File: src/rtl/wiring_input_debounce.sv
// Four-channel input conditioner: two-flop synchronizer plus stability filter per channel.
// Define DEBOUNCE_GLITCH_CNT_EN to add the saturating glitch_count output.
module wiring_input_debounce #(
  parameter int unsigned STABLE_CYCLES = 4
) (
  input  logic       clk,
  input  logic       rst_n,
  input  logic       raw_a,
  input  logic       raw_b,
  input  logic       raw_c,
  input  logic       raw_d,
  output logic       a,
  output logic       b,
  output logic       c,
  output logic       d,
  output logic       changed,
  output logic       settled
`ifdef DEBOUNCE_GLITCH_CNT_EN
  ,
  output logic [7:0] glitch_count
`endif
);

  localparam int unsigned NCH      = 4;
  localparam logic [7:0]  LAST_CNT = 8'(STABLE_CYCLES - 1);

  logic [NCH-1:0] raw_vec;
  logic [NCH-1:0] lvl_vec;
  logic [NCH-1:0] accept_vec;
  logic [NCH-1:0] idle_vec;
`ifdef DEBOUNCE_GLITCH_CNT_EN
  logic [NCH-1:0] glitch_vec;
`endif

  assign raw_vec = {raw_d, raw_c, raw_b, raw_a};

  generate
    for (genvar gi = 0; gi < NCH; gi++) begin : g_ch
      logic       s1_q;
      logic       s2_q;
      logic       lvl_q;
      logic       lvl_d;
      logic [7:0] cnt_q;
      logic [7:0] cnt_d;
      logic       mismatch;

      assign mismatch        = s2_q ^ lvl_q;
      assign accept_vec[gi]  = mismatch && (cnt_q == LAST_CNT);
      assign idle_vec[gi]    = !mismatch && (cnt_q == 8'd0);
      assign lvl_vec[gi]     = lvl_q;
`ifdef DEBOUNCE_GLITCH_CNT_EN
      // Input returned to the current level while a change was still being counted.
      assign glitch_vec[gi]  = !mismatch && (cnt_q != 8'd0);
`endif

      always_comb begin
        cnt_d = cnt_q;
        lvl_d = lvl_q;
        if (!mismatch) begin
          cnt_d = 8'd0;
        end else if (accept_vec[gi]) begin
          lvl_d = s2_q;
          cnt_d = 8'd0;
        end else begin
          cnt_d = cnt_q + 8'd1;
        end
      end

      always_ff @(posedge clk or negedge rst_n) begin
        if (!rst_n) begin
          s1_q  <= 1'b0;
          s2_q  <= 1'b0;
          lvl_q <= 1'b0;
          cnt_q <= 8'd0;
        end else begin
          s1_q  <= raw_vec[gi];
          s2_q  <= s1_q;
          lvl_q <= lvl_d;
          cnt_q <= cnt_d;
        end
      end
    end
  endgenerate

  logic changed_q;
  logic changed_d;

  // Simultaneous acceptances on several channels collapse into one pulse.
  assign changed_d = |accept_vec;

  always_ff @(posedge clk or negedge rst_n) begin
    if (!rst_n) begin
      changed_q <= 1'b0;
    end else begin
      changed_q <= changed_d;
    end
  end

  assign changed = changed_q;
  assign settled = &idle_vec;
  assign a       = lvl_vec[0];
  assign b       = lvl_vec[1];
  assign c       = lvl_vec[2];
  assign d       = lvl_vec[3];

`ifdef DEBOUNCE_GLITCH_CNT_EN
  logic [7:0] gcnt_q;
  logic [7:0] gcnt_d;
  logic [2:0] glitch_sum;
  logic [8:0] gcnt_sum;

  always_comb begin
    glitch_sum = 3'd0;
    for (int i = 0; i < NCH; i++) begin
      glitch_sum = glitch_sum + {2'b00, glitch_vec[i]};
    end
    gcnt_sum = {1'b0, gcnt_q} + {6'd0, glitch_sum};
    gcnt_d   = gcnt_sum[8] ? 8'hFF : gcnt_sum[7:0];
  end

  always_ff @(posedge clk or negedge rst_n) begin
    if (!rst_n) begin
      gcnt_q <= 8'd0;
    end else begin
      gcnt_q <= gcnt_d;
    end
  end

  assign glitch_count = gcnt_q;
`endif

endmodule

File: config.mk
export PLATFORM = asap7
export DESIGN_NAME = wiring_input_debounce
export DESIGN_NICKNAME = d
export VERILOG_FILES = /design/src/rtl/wiring_input_debounce.sv
export SDC_FILE = /design/constraint.sdc
export NUM_CORES = 1
export LEC_CHECK = 0
export ABC_AREA = 1
export ABC_CLOCK_PERIOD_IN_PS = 377
export BUFFER_PORTS_ARGS = -buffer_cell BUFx2_ASAP7_75t_R
export CAP_MARGIN = 20
export CORE_UTILIZATION = 60
export CORNER = TC
export CTS_BUF_LIST = BUFx8_ASAP7_75t_R
export CTS_CLUSTER_DIAMETER = 10
export DETAILED_ROUTE_END_ITERATION = 8
export PLACE_DENSITY = 0.8
export SLEW_MARGIN = 20
export SYNTH_ARGS = -nofsm -noshare
export SYNTH_HDL_FRONTEND = slang
export SYNTH_SLANG_ARGS = --single-unit
export TNS_END_PERCENT = 1
File: constraint.sdc
# times in ps, capacitances in fF
create_clock -name clk -period 377 [get_ports clk]
set_input_delay 18.85 -clock clk [delete_from_list [all_inputs] [get_ports clk]]
set_output_delay 18.85 -clock clk [all_outputs]
set_load 2 [all_outputs]
==> metrics, run 1 <==
outcome finished, final reports clean; n_diodes 0; Max-Cap Viols 0; ys flop type DFFASRHQNx1; Starting Density 62.0%; M4 Wirelength 25 um; r2r endpoint a; Skew-Pair Late Insertion Delay 49 ps; critical-path maximum fanout 5; Syn-to-layout area delta 17.0%; crit path buf inv count 1; Multi-input gate area 17.2 um^2; Register Area 17.1 um^2; top-count cell post-synth DFFASRHQNx1; vias per std cell 5.77; unrepaired setup endpoints after global routing no; final hold vios 0; DR pass1 iterations 2; TritonCTS clock tree done; ranking of synthesized cells by area DFFASRHQNx1 (47%), NAND2x1 (7.5%), NOR2x1 (7.3%); CP max stage delay 82 ps; CP Capture Point settled; FF-to-FF setup slack 161 ps; crit path DAT 268 ps; Post-Place Setup Slack 142 ps; Core Area 58.0 um^2; leakage power 0.0265 uW; Worst Hold Margin 4.11 ps; fin crit period 287 ps; vias in the first global route 1951; full die area 94.9 um^2; CP Data Required Time 358 ps; largest net degree at the start of global routing 46; Critical Path Sink Type output pin; ratio of cells with drive above 1 in the final layout 22.0%; final wirelength 470 um; VDD IR max 0.00267 V; Fillers 319; Hold WC Path Type input pin to asynchronous set/reset pin; M3 wire len 256 um; Avg WL per Cell 1.29 um; Die Ht 9.74 um; Final Wtd Congestion 0.528; crit path setup slack, layout 89.9 ps; Post-synth ARST share 100%; synthesized cell area 36.0 um^2; DRT M2 WL 178 um; CP top delay family simple AND/OR/NAND/NOR gates; CTS max path bufs 2; top sig layer M5; first-pass GRT wire length 828 um; Layout Nets 314; DRC 0; pwr dens 10400 mW/mm^2; CP startpoint g_ch[3].cnt_q[4]; critical path type flop to output pin; # clock sinks 45; PortBufs 11; post-synth top area share 47.4%; Total GRT Usage 6.66%; 1st-iter DRT viols 33; Reg2Reg Depth 5; total grt overflow 0; sequential area share after synthesis 47.4%; I/O Pins 12; top cell type by total area after synthesis DFFASRHQNx1; num rows 28; Worst Clk Skew 2.98 ps; total number of vias 2106; Yosys warning count 1; Final Max Slew Viols 0; CP Depth 7; worst-path cell chain NAND2x1 > NOR2x1 > NAND2x1 > NOR2x1 > NAND2x1 > NOR2x1 > BUFx2; Slowest-stage cell, CP DFFASRHQNx1; mean cell area of the mapped netlist 0.151 um^2; reg2reg start g_ch[0].cnt_q[3]; Tightest Pin Transition 196 ps; Setup violations, final 0; H-tree depth 2; root buffer cell BUFx8; Post-Synthesis Cells 238; HPWL Detailed 352 um; final worst-path cycle share 76.2%; Slew headroom 38.7%; clock-pin slew on the worst setup and hold paths 17 ps; Synth cell types 23; final core occ 72.6%; Post-CTS Setup Inserts 0; CTS Buf Count 5; post-route setup TNS 0 ps; top cells by count, synth DFFASRHQNx1 (45), INVx1 (36), NAND2x1 (31); post-route ant nets 0; Die W 9.74 um; crit start category flop; #FFs+latches synth 45; Fmax achieved 3480 MHz
[layer usage]
layer	track usage, %	up-vias
M7	0	-
M6	0	0
M5	2.33	0
M4	1.81	18
M3	13.7	79
M2	14.7	1182
M1	-	827
[layout make-up]
type,instances,area share [%]
inverter,37,3.95
sequential,45,40.6
clock inverter,2,0.277
tie,45,4.68
clock buffer,6,2.50
multi-input combinational,155,40.9
timing repair buffer,19,3.29
tap,56,3.88
[power breakdown]
| group | total [uW] | switching [uW] | leakage, uW | internal, uW |
|---|---|---|---|---|
| logic | 171 | 102 | 0.0180 | 69.4 |
| clock network | 101 | 45.7 | 0.00153 | 55.6 |
| registers | 163 | 30.0 | 0.00697 | 133 |
[per-stage QoR]
stage               area (um^2)  total power [uW]  cells
global placement           40.3               335    349
floorplan                  37.9               311    282
global route               42.1               453    365
CTS                        42.1               439    365
detailed placement         40.3               336    349
finish                     42.1               436    365
[state kept, by name, indices dropped and copies added, names as in the netlist]
name / cells
g_ch.cnt_q: 32
g_ch.s1_q: 4
g_ch.s2_q: 4
a: 1
b: 1
c: 1
changed: 1
d: 1
[worst min-delay path by stage]
stage	endpoint	start	depth (start not counted)
finish	a	rst_n	1
global placement	g_ch[0].s1_q	raw_a	1
global route	g_ch[2].s1_q	raw_c	3
floorplan	a	rst_n	0
CTS	g_ch[2].s1_q	raw_c	3
detailed placement	g_ch[1].s1_q	raw_b	1
[timing repair]
action,in CTS,in global routing
hold buffers,8,0
gates resized for setup,0,0
hold endpoints to repair,4,0
[cells by family (layout without fill, tap and decap cells)]
group	after synthesis	after routing	synth area share [%]
and+or+nand+nor	114	114	33.0
DFF	45	45	47.4
buffers and inverters	37	64	4.62
AOI/OAI and AO/OA	30	30	9.85
xor gates and xnor gates	11	11	4.95
other	1	45	0.122
[placed cells by master (no fill, tap or decap), drive strengths merged]
cell and n:
TIEHI 45, AOI211 2, AND3 10, AO21 4
BUF 25, NOR3 6, INV 39, OA21 3
OR3 3, DFFASRHQN 45, NOR2 38, XOR2 8
AOI21 9, AOI221 1, OAI21 11, NAND3 7
XNOR2 3, AND2 13, NAND2 37
Note: power is estimated with default switching activity, not from simulation.
==> run 2: changes to the inputs <==
--- a/config.mk
+++ b/config.mk
@@ -6,10 +6,10 @@
 export NUM_CORES = 1
 export LEC_CHECK = 0
 export ABC_AREA = 1
-export ABC_CLOCK_PERIOD_IN_PS = 377
+export ABC_CLOCK_PERIOD_IN_PS = 260
 export BUFFER_PORTS_ARGS = -buffer_cell BUFx2_ASAP7_75t_R
 export CAP_MARGIN = 20
-export CORE_UTILIZATION = 60
+export CORE_UTILIZATION = 57
 export CORNER = TC
 export CTS_BUF_LIST = BUFx8_ASAP7_75t_R
 export CTS_CLUSTER_DIAMETER = 10
==> constraint.sdc (replaced) <==
# times in ps, capacitances in fF
create_clock -name clk -period 260 [get_ports clk]
set_input_delay 13 -clock clk [delete_from_list [all_inputs] [get_ports clk]]
set_output_delay 13 -clock clk [all_outputs]
set_load 2 [all_outputs]
==> run 2 against run 1 <==
  * Clock power increased by 42%
  * Hold slack got worse by 3.9 ps
  * Via count increased by 10%
  * Combinational power increased by 84%
  * Cell area increased by 9.3%
  * Non-clock buffer count increased by 44
  * First-iteration DRC count decreased by 45%
  * Clock-buffer cell count unchanged
  * Critical path type unchanged
  * Critical endpoint unchanged
==> metrics, run 2 (synthesized netlist as in run 1, its figures left out) <==
outcome finished, final reports clean; pwr dens 14800 mW/mm^2 (+42%); # clock sinks 45 (unchanged); Skew-Pair Late Insertion Delay 49 ps (about the same); number of flip-flops in the largest register 32 (unchanged); vias in the first global route 2136 (+9.5%); total number of vias 2317 (+10%); crit path setup slack, layout 7.82 ps (-82.0 ps); M4 Wirelength 42 um (+68%); Die Ht 9.94 um (+2.1%); leakage power 0.0342 uW (+29%); M3 wire len 300 um (+17%); Worst Clk Skew 3.24 ps (+0.256 ps); crit path DAT 239 ps (-29 ps); Max-Cap Viols 0 (unchanged); Fillers 311 (-2.5%); critical-path maximum fanout 2 (-3); largest net degree at the start of global routing 46 (unchanged); H-tree depth 2 (unchanged); CP top delay family simple AND/OR/NAND/NOR gates; VDD IR max 0.00468 V (+75%); Avg WL per Cell 1.34 um (+4.4%); critical path type flop to output pin; Post-Place Setup Slack 35.1 ps (-107 ps); Total GRT Usage 7.17% (+0.50 points); n_diodes 0 (unchanged); CTS max path bufs 2 (unchanged); CP Data Required Time 247 ps (-111 ps); largest reg by FF count g_ch.cnt_q; Core Area 61.7 um^2 (+6.5%); num rows 29 (+3.6%); Hold WC Path Type input pin to asynchronous set/reset pin; first-pass GRT wire length 919 um (+11%); Tightest Pin Transition 194 ps (-2.16 ps); Final Max Slew Viols 0 (unchanged); crit start category flop; root buffer cell BUFx8; final hold vios 0 (unchanged); clock-pin slew on the worst setup and hold paths 18 ps (about the same); final wirelength 551 um (+17%); Final Cell Area 46.0 um^2 (+9.3%); 1st-iter DRT viols 18 (-45%); total grt overflow 0 (unchanged); Critical Path Sink Type output pin; DRC 0 (unchanged); Setup violations, final 0 (unchanged); full die area 98.8 um^2 (+4.2%); Layout Nets 358 (+14%); CTS Buf Count 5 (unchanged); vias per std cell 5.65 (-2.1%); Starting Density 58.2% (-3.8 points); PortBufs 11 (unchanged); DRT M2 WL 199 um (+12%); post-route ant nets 0 (unchanged); Slowest-stage cell, CP DFFASRHQNx1; Final Wtd Congestion 0.539 (+2.0%); TritonCTS clock tree done; CP max stage delay 68 ps (-14 ps); crit path buf inv count 1 (unchanged); Largest regs g_ch.cnt_q: 32 flops, g_ch.s1_q: 4 flops, g_ch.s2_q: 4 flops; Syn-to-layout area delta 27.9%; DR pass1 iterations 3 (+1); Die W 9.94 um (+2.1%); Fmax achieved 3970 MHz; most frequent cells in the layout DFFASRHQNx1 (45), TIEHIx1 (45), BUFx3 (40); ratio of cells with drive above 1 in the final layout 32.1% (+10 points); worst-path cell chain NAND2x1 > NOR2x1 > NAND2x1 > NOR2x1 > NAND2x1 > NOR2x1 > BUFx3; I/O Pins 12 (unchanged); HPWL Detailed 378 um (+7.4%); final worst-path cycle share 97.0%; fin crit period 252 ps; Slew headroom 39.4% (+0.67 points); placed cell areas 40.6 um^2 (+0.80%)
run 2: cell types whose count changed in the layout (fill, tap and decap cells not counted):
cell | previous run | this run
INVx2 | 0 | 1
BUFx6f | 0 | 1
BUFx3 | 0 | 40
INVx1 | 37 | 36
BUFx2 | 19 | 22
NAND2x2 | 6 | 7
INVx3 | 1 | 0
NAND2x1 | 31 | 30
run 2: cell type report:
type | count | area, um^2 | share of cell area [%]
multi-input combinational | 155 | 17.2 | 37.5
sequential | 45 | 17.1 | 37.1
timing repair buffer | 63 | 5.25 | 11.4
tie | 45 | 1.97 | 4.28
tap | 58 | 1.69 | 3.68
inverter | 37 | 1.68 | 3.65
clock buffer | 6 | 1.05 | 2.28
clock inverter | 1 | 0.0437 | 0.0951
run 2: layer usage:
layer | up-vias | share of wire, % | track usage (%)
M1 | 915 | - | -
M2 | 1301 | 36 | 15.5
M5 | 0 | 1.6 | 1.86
M3 | 93 | 54 | 15.5
M6 | 0 | 0 | 0
M4 | 8 | 7.6 | 1.94
M7 | - | 0 | 0
run 2: power breakdown:
group	internal, uW	total [uW]	switching, uW	leakage [uW]
combinational	138	315	177	0.0258
sequential	193	221	27.3	0.00697
clock	79.2	143	63.9	0.00146
run 2: worst paths after layout:
path	startpoint	end	slack [ps]	cells after the start
hold / removal	rst_n	g_ch[0].cnt_q[5]	0.2	1
max in group asynchronous	rst_n	g_ch[3].cnt_q[6]	221	1
hold reg to reg	g_ch[3].s1_q	g_ch[3].s2_q	45	1
min in group clk	raw_b	g_ch[1].s1_q	16	4
setup / recovery	g_ch[3].cnt_q[4]	settled	8	7
setup reg to reg	g_ch[1].s2_q	changed	42	6
run 2: timing repair:
action / in CTS / in global routing
hold buffers: 12 / 0
pin swaps: 6 / 10
endpoints found under the hold margin: 4 / 0
gates cloned: 0 / 0
setup buffers: 22 / 15
resized for setup: 1 / 2
endpoints found under the setup margin: 1 / 1
run 2: worst reg2reg max path: cells and delay by family, from the launching register on:
| kind | cells | stage delay [ps] |
|---|---|---|
| flip-flops | 1 | 64 |
| buffers and inverters | 1 | 26 |
| XOR/XNOR | 1 | 43 |
| AND/OR/NAND/NOR | 4 | 68 |
run 2: through the flow:
| stage | setup TNS [ps] | instances | hold WS, ps | total power, uW | util [%] |
|---|---|---|---|---|---|
| floorplan | 0 | 282 | -8.16 | 451 | - |
| global placement | 0 | 354 | 18.4 | 489 | 65.8 |
| finish | 0 | 410 | 0.204 | 679 | 74.5 |
| global route | -1.00 | 410 | 5.12 | 704 | 74.5 |
| detailed placement | 0 | 354 | 18.5 | 493 | 65.8 |
| CTS | 0 | 395 | 3.07 | 663 | 72.2 |
